This run uses the IHP SG13G2 PDK with a modified .lib file. The gates' delay, capacitance and power values were changed, so the results differ from those of the original IHP SG13G2. The other PDK files (.lef, .gds, wire RC) are unchanged.

<file path="config.mk">
export PLATFORM = ihp-sg13g2
export DESIGN_NAME = spi_transfer_core
export DESIGN_NICKNAME = d
export VERILOG_FILES = /design/src/rtl/spi_transfer_core.sv
export SDC_FILE = /design/constraint.sdc
export NUM_CORES = 1
export LEC_CHECK = 0
export ABC_AREA = 1
export BUFFER_PORTS_ARGS = -buffer_cell sg13g2_buf_2
export CELL_PAD_IN_SITES_DETAIL_PLACEMENT = 1
export CELL_PAD_IN_SITES_GLOBAL_PLACEMENT = 1
export CORE_MARGIN = 20
export CORE_UTILIZATION = 40
export DETAILED_ROUTE_END_ITERATION = 8
export LIB_FILES = /design/modified/sg13g2_stdcell_typ_1p20V_25C.lib
export PLACE_DENSITY_LB_ADDON = 0.1
export SETUP_SLACK_MARGIN = 0.02
export SYNTH_ARGS = -nofsm -noshare
export SYNTH_HDL_FRONTEND = slang
export SYNTH_SLANG_ARGS = --single-unit
export TNS_END_PERCENT = 20
</file>
<file path="constraint.sdc">
create_clock -name PCLK -period 2.8 [get_ports PCLK]
set_input_delay 0.56 -clock PCLK [delete_from_list [all_inputs] [get_ports PCLK]]
set_output_delay 0.56 -clock PCLK [all_outputs]
set_load 0.01 [all_outputs]
</file>
<file path="src/rtl/spi_transfer_core.sv">
// spi_transfer_core: SPI master shift engine with baud divider, CPOL/CPHA/LSBFE and abort handling
module spi_transfer_core (
  input  logic       PCLK,
  input  logic       PRESET_n,
  input  logic       send_data_i,
  input  logic [7:0] mosi_data_i,
  input  logic       mstr_i,
  input  logic       cpol_i,
  input  logic       cpha_i,
  input  logic       lsbfe_i,
  input  logic       spiswai_i,
  input  logic [1:0] spi_mode_i,
  input  logic [2:0] sppr_i,
  input  logic [2:0] spr_i,
  input  logic       miso_i,
  output logic       sclk_o,
  output logic       mosi_o,
  output logic       ss_o,
  output logic       tip_o,
  output logic       receive_data_o,
  output logic [7:0] miso_data_o
);
  typedef enum logic {IDLE, XFER} state_t;
  state_t      r_state;
  logic [10:0] r_half;
  logic [10:0] r_cnt;
  logic [4:0]  r_edges;
  logic [7:0]  r_tx;
  logic [7:0]  r_rx;
  logic [7:0]  r_miso_data;
  logic        r_lsbfe;
  logic        r_cpha;
  logic        r_ph;
  logic        r_mosi;
  logic        r_ss;
  logic        r_tip;
  logic        r_rxv;
  logic [10:0] w_half;
  logic [2:0]  w_n;
  logic [2:0]  w_idx;
  logic        w_start;
  logic        w_abort;
  logic        w_tick;
  logic        w_lead;
  logic        w_drive;
  logic        w_sample;
  logic        w_done;
  // Half period in PCLK cycles: (sppr+1) * 2^spr, i.e. half of the full divisor
  assign w_half   = 11'(sppr_i + 4'd1) << spr_i;
  assign w_start  = r_state == IDLE && send_data_i && mstr_i &&
                    (spi_mode_i == 2'b00 || (spi_mode_i == 2'b01 && !spiswai_i));
  assign w_abort  = r_state == XFER &&
                    (spi_mode_i == 2'b10 || (spi_mode_i == 2'b01 && spiswai_i) || !mstr_i);
  assign w_tick   = r_cnt == r_half - 11'd1;
  assign w_done   = w_tick && r_edges == 5'd16;
  // r_edges counts toggles already made; the upcoming toggle is leading when that count is even
  assign w_lead   = ~r_edges[0];
  assign w_n      = r_cpha ? r_edges[3:1] : r_edges[3:1] + {2'b00, r_edges[0]};
  assign w_idx    = r_lsbfe ? w_n : 3'd7 - w_n;
  assign w_drive  = r_cpha ? w_lead : (!w_lead && r_edges != 5'd15);
  assign w_sample = r_cpha ^ w_lead;
  assign sclk_o         = cpol_i ^ (r_tip & r_ph);
  assign mosi_o         = r_mosi;
  assign ss_o           = r_ss;
  assign tip_o          = r_tip;
  assign receive_data_o = r_rxv;
  assign miso_data_o    = r_miso_data;
  // Transfer sequencing: start capture, half-period timing, shifting, completion and abort
  always_ff @(posedge PCLK or negedge PRESET_n) begin
    if (!PRESET_n) begin
      r_state     <= IDLE;
      r_half      <= 11'd1;
      r_cnt       <= '0;
      r_edges     <= '0;
      r_tx        <= '0;
      r_rx        <= '0;
      r_miso_data <= '0;
      r_lsbfe     <= 1'b0;
      r_cpha      <= 1'b0;
      r_ph        <= 1'b0;
      r_mosi      <= 1'b0;
      r_ss        <= 1'b1;
      r_tip       <= 1'b0;
      r_rxv       <= 1'b0;
    end else begin
      r_rxv <= 1'b0;
      if (r_state == IDLE) begin
        if (w_start) begin
          r_state <= XFER;
          r_ss    <= 1'b0;
          r_tip   <= 1'b1;
          r_half  <= w_half;
          r_tx    <= mosi_data_i;
          r_lsbfe <= lsbfe_i;
          r_cpha  <= cpha_i;
          r_cnt   <= '0;
          r_edges <= '0;
          r_ph    <= 1'b0;
          if (!cpha_i) r_mosi <= mosi_data_i[lsbfe_i ? 3'd0 : 3'd7];
        end
      end else if (w_abort || w_done) begin
        r_state <= IDLE;
        r_ss    <= 1'b1;
        r_tip   <= 1'b0;
        r_cnt   <= '0;
        r_edges <= '0;
        r_ph    <= 1'b0;
        r_rxv   <= !w_abort;
        if (!w_abort) r_miso_data <= r_rx;
      end else if (w_tick) begin
        r_cnt   <= '0;
        r_edges <= r_edges + 5'd1;
        if (r_edges != 5'd16) r_ph <= ~r_ph;
        if (r_edges != 5'd16 && w_drive) r_mosi <= r_tx[w_idx];
        if (r_edges != 5'd16 && w_sample) r_rx <= r_lsbfe ? {miso_i, r_rx[7:1]} : {r_rx[6:0], miso_i};
      end else begin
        r_cnt <= r_cnt + 11'd1;
      end
    end
  end
endmodule

</file>
<file path="ihp-sg13g2_excerpts/config.mk">
# From ihp-sg13g2/config.mk (excerpt)
# A value set with ?= is a default, which the design's own settings replace.
export DONT_USE_CELLS += \
sg13g2_lgcp_1 \
sg13g2_sighold \
sg13g2_slgcp_1 \
sg13g2_dfrbp_2
export CORE_MARGIN ?= 17.5
export PLACE_DENSITY ?= 0.65
export MIN_ROUTING_LAYER    ?= Metal2
export MAX_ROUTING_LAYER    ?= Metal5
</file>
<file path="ihp-sg13g2_excerpts/tech.lef">
# From ihp-sg13g2/lef/sg13g2_tech.lef (excerpt)
LAYER Metal1
  TYPE ROUTING ;
  DIRECTION HORIZONTAL ;
  PITCH 0.42 ;
  WIDTH 0.16 ;
END Metal1
LAYER Metal2
  TYPE ROUTING ;
  DIRECTION VERTICAL ;
  PITCH 0.48 ;
  WIDTH 0.20 ;
END Metal2
LAYER Metal3
  TYPE ROUTING ;
  DIRECTION HORIZONTAL ;
  PITCH 0.42 ;
  WIDTH 0.20 ;
END Metal3
LAYER Metal4
  TYPE ROUTING ;
  DIRECTION VERTICAL ;
  PITCH 0.48 ;
  WIDTH 0.20 ;
END Metal4
LAYER Metal5
  TYPE ROUTING ;
  DIRECTION HORIZONTAL ;
  PITCH 0.42 ;
  WIDTH 0.20 ;
END Metal5
# From ihp-sg13g2/lef/sg13g2_stdcell.lef (excerpt)
SITE CoreSite
  CLASS CORE ;
  SIZE 0.48 BY 3.78 ;
END CoreSite
</file>
<file path="ihp-sg13g2_excerpts/setRC.tcl">
# From ihp-sg13g2/setRC.tcl (excerpt)
# kohm/um and pF/um, for estimates until the routed wires are extracted.
set_layer_rc -layer Metal2 -resistance 2.53519E-03 -capacitance 1.69121E-04
set_layer_rc -layer Metal3 -resistance 1.54329E-03 -capacitance 1.82832E-04
set_layer_rc -layer Metal4 -resistance 6.31424E-04 -capacitance 1.66454E-04
set_layer_rc -layer Metal5 -resistance 6.84051E-04 -capacitance 8.57431E-05
set_wire_rc -signal -resistance 2.07259E-03 -capacitance 1.73072E-04
set_wire_rc -clock -resistance 2.48603E-03 -capacitance 1.44812E-04
</file>
<file path="ihp-sg13g2_excerpts/modified/cells.lib">
/* modified .lib (not the original values) */
/* An excerpt, not the whole library; the values are the modified ones that the flow read. It holds,
   for a selection of cell families, the type with the most instances after synthesis. It also
   covers part of the worst setup path after layout. Some of that path's arcs have their delay
   table, with only the index points near the path's slews and loads. The other tables are samples,
   cut to their first index points. Everything else is left out. */
/* /design/modified/sg13g2_stdcell_typ_1p20V_25C.lib (modified) */
library (sg13g2_stdcell_typ_1p20V_25C) {
  delay_model : table_lookup;
  capacitive_load_unit (1,pf);
  leakage_power_unit : "1pW";
  time_unit : "1ns";
  voltage_unit : "1V";
  input_threshold_pct_fall : 50;
  input_threshold_pct_rise : 50;
  nom_voltage : 1.2;
  output_threshold_pct_fall : 50;
  output_threshold_pct_rise : 50;
  slew_lower_threshold_pct_fall : 20;
  slew_lower_threshold_pct_rise : 20;
  slew_upper_threshold_pct_fall : 80;
  slew_upper_threshold_pct_rise : 80;
  power_lut_template (POWER_7x7ds1) {
    variable_1 : input_transition_time;
    variable_2 : total_output_net_capacitance;
  }
  lu_table_template (TIMING_DELAY_7x7ds1) {
    variable_1 : input_net_transition;
    variable_2 : total_output_net_capacitance;
  }
  power_lut_template (passive_POWER_7x1ds1) {
    variable_1 : input_transition_time;
  }
  cell (sg13g2_a21oi_1) {
    area : 9.072;
    cell_leakage_power : 138.517;
    pin (Y) {
      direction : "output";
      function : "!((A1*A2)+B1)";
      timing () {
        related_pin : "A1";
        timing_sense : negative_unate;
        timing_type : combinational;
        cell_rise (TIMING_DELAY_7x7ds1) {
          index_1 ("0.0186, 0.0966");
          index_2 ("0.001, 0.0234");
          values ( \
            "0.068958, 0.262693", \
            "0.106792, 0.310408" \
          );
        }
      }
    }
    pin (A1) {
      direction : "input";
      capacitance : 0.00421949;
      rise_capacitance : 0.00418029;
      fall_capacitance : 0.00425869;
    }
    pin (A2) {
      direction : "input";
      capacitance : 0.00426929;
      rise_capacitance : 0.00433415;
      fall_capacitance : 0.00420442;
    }
    pin (B1) {
      direction : "input";
      capacitance : 0.00402961;
      rise_capacitance : 0.00412832;
      fall_capacitance : 0.00393091;
    }
  }
  cell (sg13g2_and3_1) {
    area : 12.7008;
    cell_leakage_power : 112.93;
    pin (X) {
      direction : "output";
      function : "(A*B*C)";
      timing () {
        related_pin : "A";
        timing_sense : positive_unate;
        timing_type : combinational;
        cell_rise (TIMING_DELAY_7x7ds1) {
          index_1 ("0.0186, 0.0966, 0.174");
          index_2 ("0.001, 0.0234, 0.039");
          values ( \
            "0.106082, 0.195299, 0.247176", \
            "0.143606, 0.233425, 0.285641", \
            "0.170922, 0.262552, 0.314794" \
          );
        }
      }
    }
    pin (A) {
      direction : "input";
      capacitance : 0.00357537;
      rise_capacitance : 0.00356533;
      fall_capacitance : 0.00358539;
    }
    pin (B) {
      direction : "input";
      capacitance : 0.00354532;
      rise_capacitance : 0.00360471;
      fall_capacitance : 0.00348593;
    }
    pin (C) {
      direction : "input";
      capacitance : 0.0035567;
      rise_capacitance : 0.00363302;
      fall_capacitance : 0.00348037;
    }
  }
  cell (sg13g2_buf_1) {
    area : 7.2576;
    cell_leakage_power : 100.388;
    pin (X) {
      direction : "output";
      function : "A";
      timing () {
        related_pin : "A";
        timing_sense : positive_unate;
        timing_type : combinational;
        cell_fall (TIMING_DELAY_7x7ds1) {
          index_1 ("0.0966, 0.174, 0.3294");
          index_2 ("0.039, 0.0648, 0.108");
          values ( \
            "0.152293, 0.201691, 0.284243", \
            "0.170729, 0.220259, 0.302777", \
            "0.197415, 0.247, 0.329545" \
          );
        }
      }
    }
    pin (A) {
      direction : "input";
      capacitance : 0.00233129;
      rise_capacitance : 0.00236151;
      fall_capacitance : 0.00230107;
    }
  }
  cell (sg13g2_dfrbpq_1) {
    area : 48.9888;
    cell_leakage_power : 372.677;
    pin (Q) {
      direction : "output";
      function : "IQ";
      timing () {
        related_pin : "CLK";
        timing_sense : non_unate;
        timing_type : rising_edge;
        cell_rise (TIMING_DELAY_7x7ds1) {
          index_1 ("0.0186, 0.0966, 0.174");
          index_2 ("0.001, 0.0234, 0.039");
          values ( \
            "0.159438, 0.225987, 0.270169", \
            "0.197761, 0.264896, 0.309197", \
            "0.223943, 0.290955, 0.335244" \
          );
        }
      }
    }
    pin (CLK) {
      direction : "input";
      capacitance : 0.00357289;
      rise_capacitance : 0.00383046;
      fall_capacitance : 0.00327238;
      internal_power () {
        rise_power (passive_POWER_7x1ds1) {
          index_1 ("0.0186, 0.0966, 0.174");
          values ( \
            "0.00684902, 0.00660951, 0.00662588" \
          );
        }
      }
    }
    pin (D) {
      direction : "input";
      capacitance : 0.00183131;
      rise_capacitance : 0.00181829;
      fall_capacitance : 0.00184434;
    }
    pin (RESET_B) {
      direction : "input";
      capacitance : 0.00656179;
      rise_capacitance : 0.0065746;
      fall_capacitance : 0.00655111;
    }
    ff (IQ,IQN) {
      clear : "RESET_B'";
      clocked_on : "CLK";
      next_state : "D";
    }
  }
  cell (sg13g2_inv_1) {
    area : 5.4432;
    cell_leakage_power : 56.7029;
    pin (Y) {
      direction : "output";
      function : "!(A)";
    }
    pin (A) {
      direction : "input";
      capacitance : 0.00344094;
      rise_capacitance : 0.00350304;
      fall_capacitance : 0.00337885;
    }
  }
  cell (sg13g2_inv_4) {
    area : 10.8864;
    pin (Y) {
      direction : "output";
      function : "!(A)";
      timing () {
        related_pin : "A";
        timing_sense : negative_unate;
        timing_type : combinational;
        cell_fall (TIMING_DELAY_7x7ds1) {
          index_1 ("0.0966, 0.174");
          index_2 ("0.001, 0.0936, 0.156");
          values ( \
            "0.0370971, 0.136505, 0.180457", \
            "0.0463233, 0.175887, 0.227786" \
          );
        }
      }
    }
    pin (A) {
      direction : "input";
      capacitance : 0.0134653;
      rise_capacitance : 0.0137068;
      fall_capacitance : 0.0132238;
    }
  }
  cell (sg13g2_mux2_1) {
    area : 18.144;
    cell_leakage_power : 285.753;
    pin (X) {
      direction : "output";
      function : "(!S*A0)+(S*A1)";
      timing () {
        related_pin : "A0";
        timing_sense : positive_unate;
        timing_type : combinational;
        cell_rise (TIMING_DELAY_7x7ds1) {
          index_1 ("0.0186, 0.0966");
          index_2 ("0.001, 0.0234, 0.039");
          values ( \
            "0.0855388, 0.162, 0.210062", \
            "0.12399, 0.200812, 0.248977" \
          );
        }
      }
    }
    pin (A0) {
      direction : "input";
      capacitance : 0.00350349;
      rise_capacitance : 0.00355699;
      fall_capacitance : 0.00344998;
    }
    pin (A1) {
      direction : "input";
      capacitance : 0.00363461;
      rise_capacitance : 0.00368789;
      fall_capacitance : 0.00358132;
    }
    pin (S) {
      direction : "input";
      capacitance : 0.00636339;
      rise_capacitance : 0.0064217;
      fall_capacitance : 0.00630508;
    }
  }
  cell (sg13g2_nand2_1) {
    area : 7.2576;
    cell_leakage_power : 68.2463;
    pin (Y) {
      direction : "output";
      function : "!(A*B)";
      internal_power () {
        related_pin : "B";
        rise_power (POWER_7x7ds1) {
          index_1 ("0.0186, 0.0966, 0.174");
          index_2 ("0.001, 0.0234, 0.039");
          values ( \
            "0.00111253, 0.00119667, 0.0011826", \
            "0.00102552, 0.00111903, 0.001122", \
            "0.00109187, 0.00108386, 0.00110503" \
          );
        }
      }
    }
    pin (A) {
      direction : "input";
      capacitance : 0.00412688;
      rise_capacitance : 0.00418653;
      fall_capacitance : 0.00406723;
    }
    pin (B) {
      direction : "input";
      capacitance : 0.00425871;
      rise_capacitance : 0.00442732;
      fall_capacitance : 0.00409009;
    }
  }
  cell (sg13g2_nand3_1) {
    area : 9.072;
    pin (Y) {
      direction : "output";
      function : "!(A*B*C)";
      timing () {
        related_pin : "A";
        timing_sense : negative_unate;
        timing_type : combinational;
        cell_fall (TIMING_DELAY_7x7ds1) {
          index_1 ("0.0966, 0.174");
          index_2 ("0.0234, 0.039");
          values ( \
            "0.219252, 0.313781", \
            "0.254852, 0.351252" \
          );
        }
      }
    }
    pin (A) {
      direction : "input";
      capacitance : 0.00411807;
      rise_capacitance : 0.00416951;
      fall_capacitance : 0.00406663;
    }
    pin (B) {
      direction : "input";
      capacitance : 0.00430357;
      rise_capacitance : 0.00445432;
      fall_capacitance : 0.00415282;
    }
    pin (C) {
      direction : "input";
      capacitance : 0.00426021;
      rise_capacitance : 0.00443336;
      fall_capacitance : 0.00408707;
    }
  }
  cell (sg13g2_nor2_1) {
    area : 7.2576;
    cell_leakage_power : 56.388;
    pin (Y) {
      direction : "output";
      function : "!(A+B)";
    }
    pin (A) {
      direction : "input";
      capacitance : 0.00310149;
      rise_capacitance : 0.00307242;
      fall_capacitance : 0.00313056;
    }
    pin (B) {
      direction : "input";
      capacitance : 0.00297744;
      rise_capacitance : 0.00305263;
      fall_capacitance : 0.00290225;
    }
  }
  cell (sg13g2_nor2_2) {
    area : 10.8864;
    pin (Y) {
      direction : "output";
      function : "!(A+B)";
      timing () {
        related_pin : "B";
        timing_sense : negative_unate;
        timing_type : combinational;
        cell_rise (TIMING_DELAY_7x7ds1) {
          index_1 ("0.174, 0.3294, 0.6408");
          index_2 ("0.001, 0.0234");
          values ( \
            "0.078304, 0.203632", \
            "0.0967584, 0.258296", \
            "0.120988, 0.335815" \
          );
        }
      }
    }
    pin (A) {
      direction : "input";
      capacitance : 0.00591939;
      rise_capacitance : 0.00587275;
      fall_capacitance : 0.00596602;
    }
    pin (B) {
      direction : "input";
      capacitance : 0.00571641;
      rise_capacitance : 0.00586614;
      fall_capacitance : 0.00556666;
    }
  }
  cell (sg13g2_o21ai_1) {
    area : 9.072;
    cell_leakage_power : 131.706;
    pin (Y) {
      direction : "output";
      function : "!((A1+A2)*B1)";
      timing () {
        related_pin : "A1";
        timing_sense : negative_unate;
        timing_type : combinational;
        cell_rise (TIMING_DELAY_7x7ds1) {
          index_1 ("0.0186, 0.0966, 0.174");
          index_2 ("0.001, 0.0234");
          values ( \
            "0.0568153, 0.190083", \
            "0.0810461, 0.217627", \
            "0.0968014, 0.2412" \
          );
        }
      }
      internal_power () {
        related_pin : "B1";
        rise_power (POWER_7x7ds1) {
          index_1 ("0.0186, 0.0966, 0.174");
          index_2 ("0.001, 0.0234");
          values ( \
            "0.0012083, 0.00157471", \
            "0.00109887, 0.00140631", \
            "0.00120466, 0.00130311" \
          );
        }
      }
    }
    pin (A1) {
      direction : "input";
      capacitance : 0.00357384;
      rise_capacitance : 0.00367203;
      fall_capacitance : 0.00347566;
    }
    pin (A2) {
      direction : "input";
      capacitance : 0.00354104;
      rise_capacitance : 0.00373919;
      fall_capacitance : 0.00334288;
    }
    pin (B1) {
      direction : "input";
      capacitance : 0.00340221;
      rise_capacitance : 0.0034976;
      fall_capacitance : 0.00330682;
    }
  }
  cell (sg13g2_xnor2_1) {
    area : 14.5152;
    cell_leakage_power : 140.232;
    pin (Y) {
      direction : "output";
      function : "!(A^B)";
      timing () {
        related_pin : "A";
        timing_sense : non_unate;
        timing_type : combinational;
        cell_rise (TIMING_DELAY_7x7ds1) {
          index_1 ("0.0186, 0.0966");
          index_2 ("0.001, 0.0234, 0.039");
          values ( \
            "0.0543961, 0.186415, 0.276347", \
            "0.0819378, 0.218583, 0.308879" \
          );
        }
      }
    }
    pin (A) {
      direction : "input";
      capacitance : 0.00764563;
      rise_capacitance : 0.00769077;
      fall_capacitance : 0.0076005;
    }
    pin (B) {
      direction : "input";
      capacitance : 0.0069201;
      rise_capacitance : 0.00694907;
      fall_capacitance : 0.00689113;
    }
  }
}
</file>
The following results are with the modified .lib, not the original.
Use of the excerpt's cells after synthesis --
Cells by type:
- nand2_1 | number 91, area of all instances 660.4 µm²
- o21ai_1 | number 76, area of all instances 689.5 µm²
- inv_1 | number 67, area of all instances 364.7 µm²
- dfrbpq_1 | number 59, area of all instances 2890.3 µm²
- nor2_1 | number 17, area of all instances 123.4 µm²
- xnor2_1 | number 16, area of all instances 232.2 µm²
- nand3_1 | number 13, area of all instances 117.9 µm²
- and3_1 | number 8, area of all instances 101.6 µm²
- a21oi_1 | number 8, area of all instances 72.6 µm²
- mux2_1 | number 7, area of all instances 127.0 µm²
- buf_1 | number 6, area of all instances 43.5 µm²
- inv_4 | number 2, area of all instances 21.8 µm²
- nor2_2 | number 2, area of all instances 21.8 µm²
- other types (16) | number 39, area of all instances 435.4 µm²
- all cells | number 411, area of all instances 5902.2 µm²

Cell delays on the worst setup path of the routed design --
Extracted parasitics: loads include the wires, and delays are computed at the effective capacitance, not at the whole load.
Launch: path type register to register, launch clock arrival 0.2818 ns
Arc by arc:
- dfrbpq_1 | arc CLK->Q, edges rise->rise, wire delay to the input 0.0000 ns, slew at the input 0.0279 ns, fanout 4, output load 0.0304 pF, cell delay 0.2500 ns
- inv_4 | arc A->Y, edges rise->fall, wire delay to the input 0.0005 ns, slew at the input 0.1312 ns, fanout 3, output load 0.0174 pF, cell delay 0.0612 ns
- nor3_2 | arc C->Y, edges fall->rise, wire delay to the input 0.0002 ns, slew at the input 0.0419 ns, fanout 2, output load 0.0107 pF, cell delay 0.1228 ns
- nand3_1 | arc A->Y, edges rise->fall, wire delay to the input 0.0002 ns, slew at the input 0.1328 ns, fanout 5, output load 0.0278 pF, cell delay 0.2625 ns
- nor2_2 | arc B->Y, edges fall->rise, wire delay to the input 0.0006 ns, slew at the input 0.2520 ns, fanout 1, output load 0.0066 pF, cell delay 0.1236 ns
- nand4_1 | arc A->Y, edges rise->fall, wire delay to the input 0.0001 ns, slew at the input 0.1013 ns, fanout 4, output load 0.0221 pF, cell delay 0.2633 ns
- o21ai_1 | arc A2->Y, edges fall->rise, wire delay to the input 0.0003 ns, slew at the input 0.2726 ns, fanout 2, output load 0.0094 pF, cell delay 0.1724 ns
- inv_1 | arc A->Y, edges rise->fall, wire delay to the input 0.0000 ns, slew at the input 0.1341 ns, fanout 1, output load 0.0086 pF, cell delay 0.0870 ns
- nand2b_2 | arc B->Y, edges fall->rise, wire delay to the input 0.0001 ns, slew at the input 0.0608 ns, fanout 1, output load 0.0086 pF, cell delay 0.0438 ns
- nand2_2 | arc A->Y, edges rise->fall, wire delay to the input 0.0000 ns, slew at the input 0.0399 ns, fanout 4, output load 0.0310 pF, cell delay 0.1035 ns
- inv_2 | arc A->Y, edges fall->rise, wire delay to the input 0.0010 ns, slew at the input 0.1120 ns, fanout 2, output load 0.0106 pF, cell delay 0.0648 ns
- nand3_1 | arc B->Y, edges rise->fall, wire delay to the input 0.0001 ns, slew at the input 0.0507 ns, fanout 2, output load 0.0188 pF, cell delay 0.1758 ns
- inv_4 | arc A->Y, edges fall->rise, wire delay to the input 0.0004 ns, slew at the input 0.1824 ns, fanout 3, output load 0.0229 pF, cell delay 0.0786 ns
- nand2_2 | arc A->Y, edges rise->fall, wire delay to the input 0.0003 ns, slew at the input 0.0636 ns, fanout 8, output load 0.0390 pF, cell delay 0.1343 ns
- buf_1 | arc A->X, edges fall->fall, wire delay to the input 0.0005 ns, slew at the input 0.1485 ns, fanout 8, output load 0.0394 pF, cell delay 0.1652 ns
- o21ai_1 | arc A1->Y, edges fall->rise, wire delay to the input 0.0005 ns, slew at the input 0.1098 ns, fanout 1, output load 0.0033 pF, cell delay 0.0982 ns
End of the path: data arrival time 2.4935 ns, required time 2.9472 ns, slack 0.4537 ns

The following results are with the modified .lib, not the original.
==> impl_metrics.toml <==
[yosys]
netlist_area_um2 = 5900
syn_inst = 411
avgSynthCellArea_um2 = 14.4
synth.area.top_cells = "dfrbpq_1 (49%), o21ai_1 (12%), nand2_1 (11%)"
ys.flop_type = "dfrbpq_1"
synth_top_cell_by_area = "dfrbpq_1"
ys_seq_elements = 59
synth_top_area_share_pct = 49.0
synth_nets = 436
seq_area_frac_synth_pct = 49.0
ys_warn_count = 1
synth.distinct_cells = 29

[sta]
setup_violations = 0
layout_min_cycle_time_ns = 2.35
max_freq_mhz = 426
final-max-slew-violation-count = 0
period_share_pct = 83.8
fin_skew_ns = 0.00834
layout_setup_ws_ns = 0.454
tightest_slew_ns = 0.358
finalHoldViolCount = 0
rsz0062_at_grt = "false"
setup-tns-final_ns = 0
slew_headroom_pct = 85.7
drv_fanout = 1

[clocking]
cts-hold-fix-buffers = 0
cts_tree = "built"
clkTransAtPathRegs_ns = 0.03
cts_buffers = 17
cts_max_level = 4
cts.path.max_buffers = 2
post-cts-setup-buffers = 0
clockRootBuffer = "buf_4"
clock_latency_ns = 0.28
clock-sinks = 59
cts_resized = 0

[floorplanning]
die_h_um = 161
core_um2 = 14200
die-area_um2 = 26100
die_w_um = 161
taps = 0
rows = 31
ios = 38
start_util_pct = 41.6

[cells_and_area]
n_antenna_cell = 0
drive_gt1_share_pct = 14.4
postLayoutCellArea_um2 = 6790
final_nets = 507
syn_to_final_growth_pct = 15.0
nFillCells = 1020
fin_util_pct = 47.9

[grt]
antenna_found_initial = 0
grt_max_degree = 17
grt_pass1_vias = 3133
grt_pass1_wl_um = 19100
gr-total-overflow = 0
grt_use_total_pct = 6.52

[power]
p_int_uw = 1210
power_frac_seq_pct = 46.0
pwr_density_cell_nw_per_um2 = 258
combPwrFrac_pct = 17.0
netSwitchingFraction_pct = 31.1
leakage_uw = 0.463
vdd_drop_max_v = 0.00312
p_clk_share_pct = 37.0
p_sw_uw = 545

[hold_path]
hold_class = "flop to flop"
hold_depth = 2
holdPathEnd = "miso_data_o[0]"
min_from = "miso_data_o[0]"

[worst_setup_path]
max_stage_delay_ns = 0.26
r2r-start = "r_half[0]"
worstSetupPathType = "flop to flop"
r2r-end = "r_rx[1]"
crit_required_ns = 2.95
crit_path_start_kind = "flop"
cp-end-kind = "flop"
path_cells = "inv_4 > nor3_2 > nand3_1 > nor2_2 > nand4_1 > o21ai_1 > inv_1 > nand2b_2 > nand2_2 > inv_2 > nand3_1 > inv_4 > nand2_2 > buf_1 > o21ai_1"
reg2reg_depth = 15
reg2reg_slack_ns = 0.45
cp_slowest_cell = "nand3_1"
arrival_ns = 2.49
worstPathMaxFanout = 8

[detailed_routing]
wl_metal2_um = 5720
drt-initial-drc-count = 81
drc = 0
wire_per_inst_um = 23.9
viasPerCell = 5.76
route.metal3.wl_um = 5840
wl_metal4_um = 34
postRouteAntennaNets = 0
vias = 2793
firstDrtPassIters = 4
routed_wirelength_um = 11600

[place]
portBuffers = 37
gp_congestion = 0.519
dp_hpwl_um = 9210
post-place-ws_ns = 0.426
place_area_um2 = 6320

[job]
maxCapViolCount = 0

[outcome]
violations = "max-fanout violations"
outcome = "finished with violations"
-- layer usage --
metal	GRT usage [%]	up-vias	part of all wire, %
Metal5	0	-	0
Metal3	11.6	8	50
Metal2	14.8	1277	49
Metal1	-	1508	-
Metal4	0	0	0.29
-- cells in the mapped netlist (6+ instances only) --
| library cell | n |
|---|---|
| nor2_1 | 17 |
| o21ai_1 | 76 |
| nand2b_1 | 10 |
| inv_1 | 67 |
| xnor2_1 | 16 |
| and3_1 | 8 |
| nand3_1 | 13 |
| nand2_1 | 91 |
| a21oi_1 | 8 |
| dfrbpq_1 | 59 |
| buf_1 | 6 |
| mux2_1 | 7 |
-- registers in the layout, summed over array words and instances, names as in the netlist --
signal,count
r_lsbfe,1
r_cnt,11
tip_o,1
r_rx,8
r_state,1
r_half,11
receive_data_o,1
r_cpha,1
miso_data_o,8
r_tx,8
r_ph,1
ss_o,1
r_edges,5
mosi_o,1
-- critical path, delay by kind of cell (launching register included) --
| family | cells | cell delay, ns |
|---|---|---|
| AO/OA/AOI/OAI | 2 | 0.27 |
| buffers and inverters | 5 | 0.46 |
| flip-flops | 1 | 0.25 |
| AND/OR/NAND/NOR | 8 | 1.21 |
-- through the flow --
stage | power [uW] | hold WS (ns) | std cells
6_report | 1750 | 0.303 | 485
3_3_place_gp | 1100 | 0.295 | 463
4_1_cts | 1770 | 0.305 | 485
5_1_grt | 1860 | 0.331 | 485
2_1_floorplan | 1010 | 0.280 | 411
3_5_place_dp | 1110 | 0.295 | 463
-- cell type report --
type,instances,area (um2),share of cell area (%)
multi-input combinational,274,2540,37.4
inverter,70,394,5.80
timing repair buffer,60,503,7.40
clock buffer,22,464,6.84
sequential,59,2890,42.6
-- worst max-delay path by stage --
stage,startpoint,end,slack (ns)
2_1_floorplan,spiswai_i,r_cnt[8],0.67
6_report,r_half[0],r_rx[1],0.45
4_1_cts,r_half[0],r_rx[1],0.40
5_1_grt,r_half[0],r_rx[3],0.14
3_5_place_dp,r_half[0],r_rx[1],0.43
3_3_place_gp,r_half[0],miso_data_o[3],0.51
-- power by group through the flow --
stage          registers, uW  clock network, uW  logic, uW
2_1_floorplan            800                  0        206
3_3_place_gp             811                  0        286
3_5_place_dp             814                  0        296
4_1_cts                  808                661        299
5_1_grt                  815                701        342
6_report                 807                648        297
-- cell families after synthesis --
group	synth area share (%)
compound gates	13.7
buf+inv	8.05
mux	2.15
simple gates	22.9
flops	49.0
xor+xnor	4.18
-- cell usage in the layout (no fill, tap or decap), types with 2 or more instances in the layout --
master,netlist,routed
a21o_1,3,3
o21ai_1,76,76
buf_4,1,6
nor3_1,5,5
buf_2,0,37
and3_1,8,8
nand2_2,2,2
buf_1,6,23
inv_4,2,2
dfrbpq_1,59,59
nor2_2,2,2
mux2_1,7,7
inv_1,67,67
nor2b_1,4,4
a21oi_1,8,8
buf_8,1,16
nand2_1,91,91
nand4_1,5,5
nand3_1,13,13
nor2_1,17,17
xnor2_1,16,16
nand2b_1,10,10
Power figures use the tool's default switching activity.
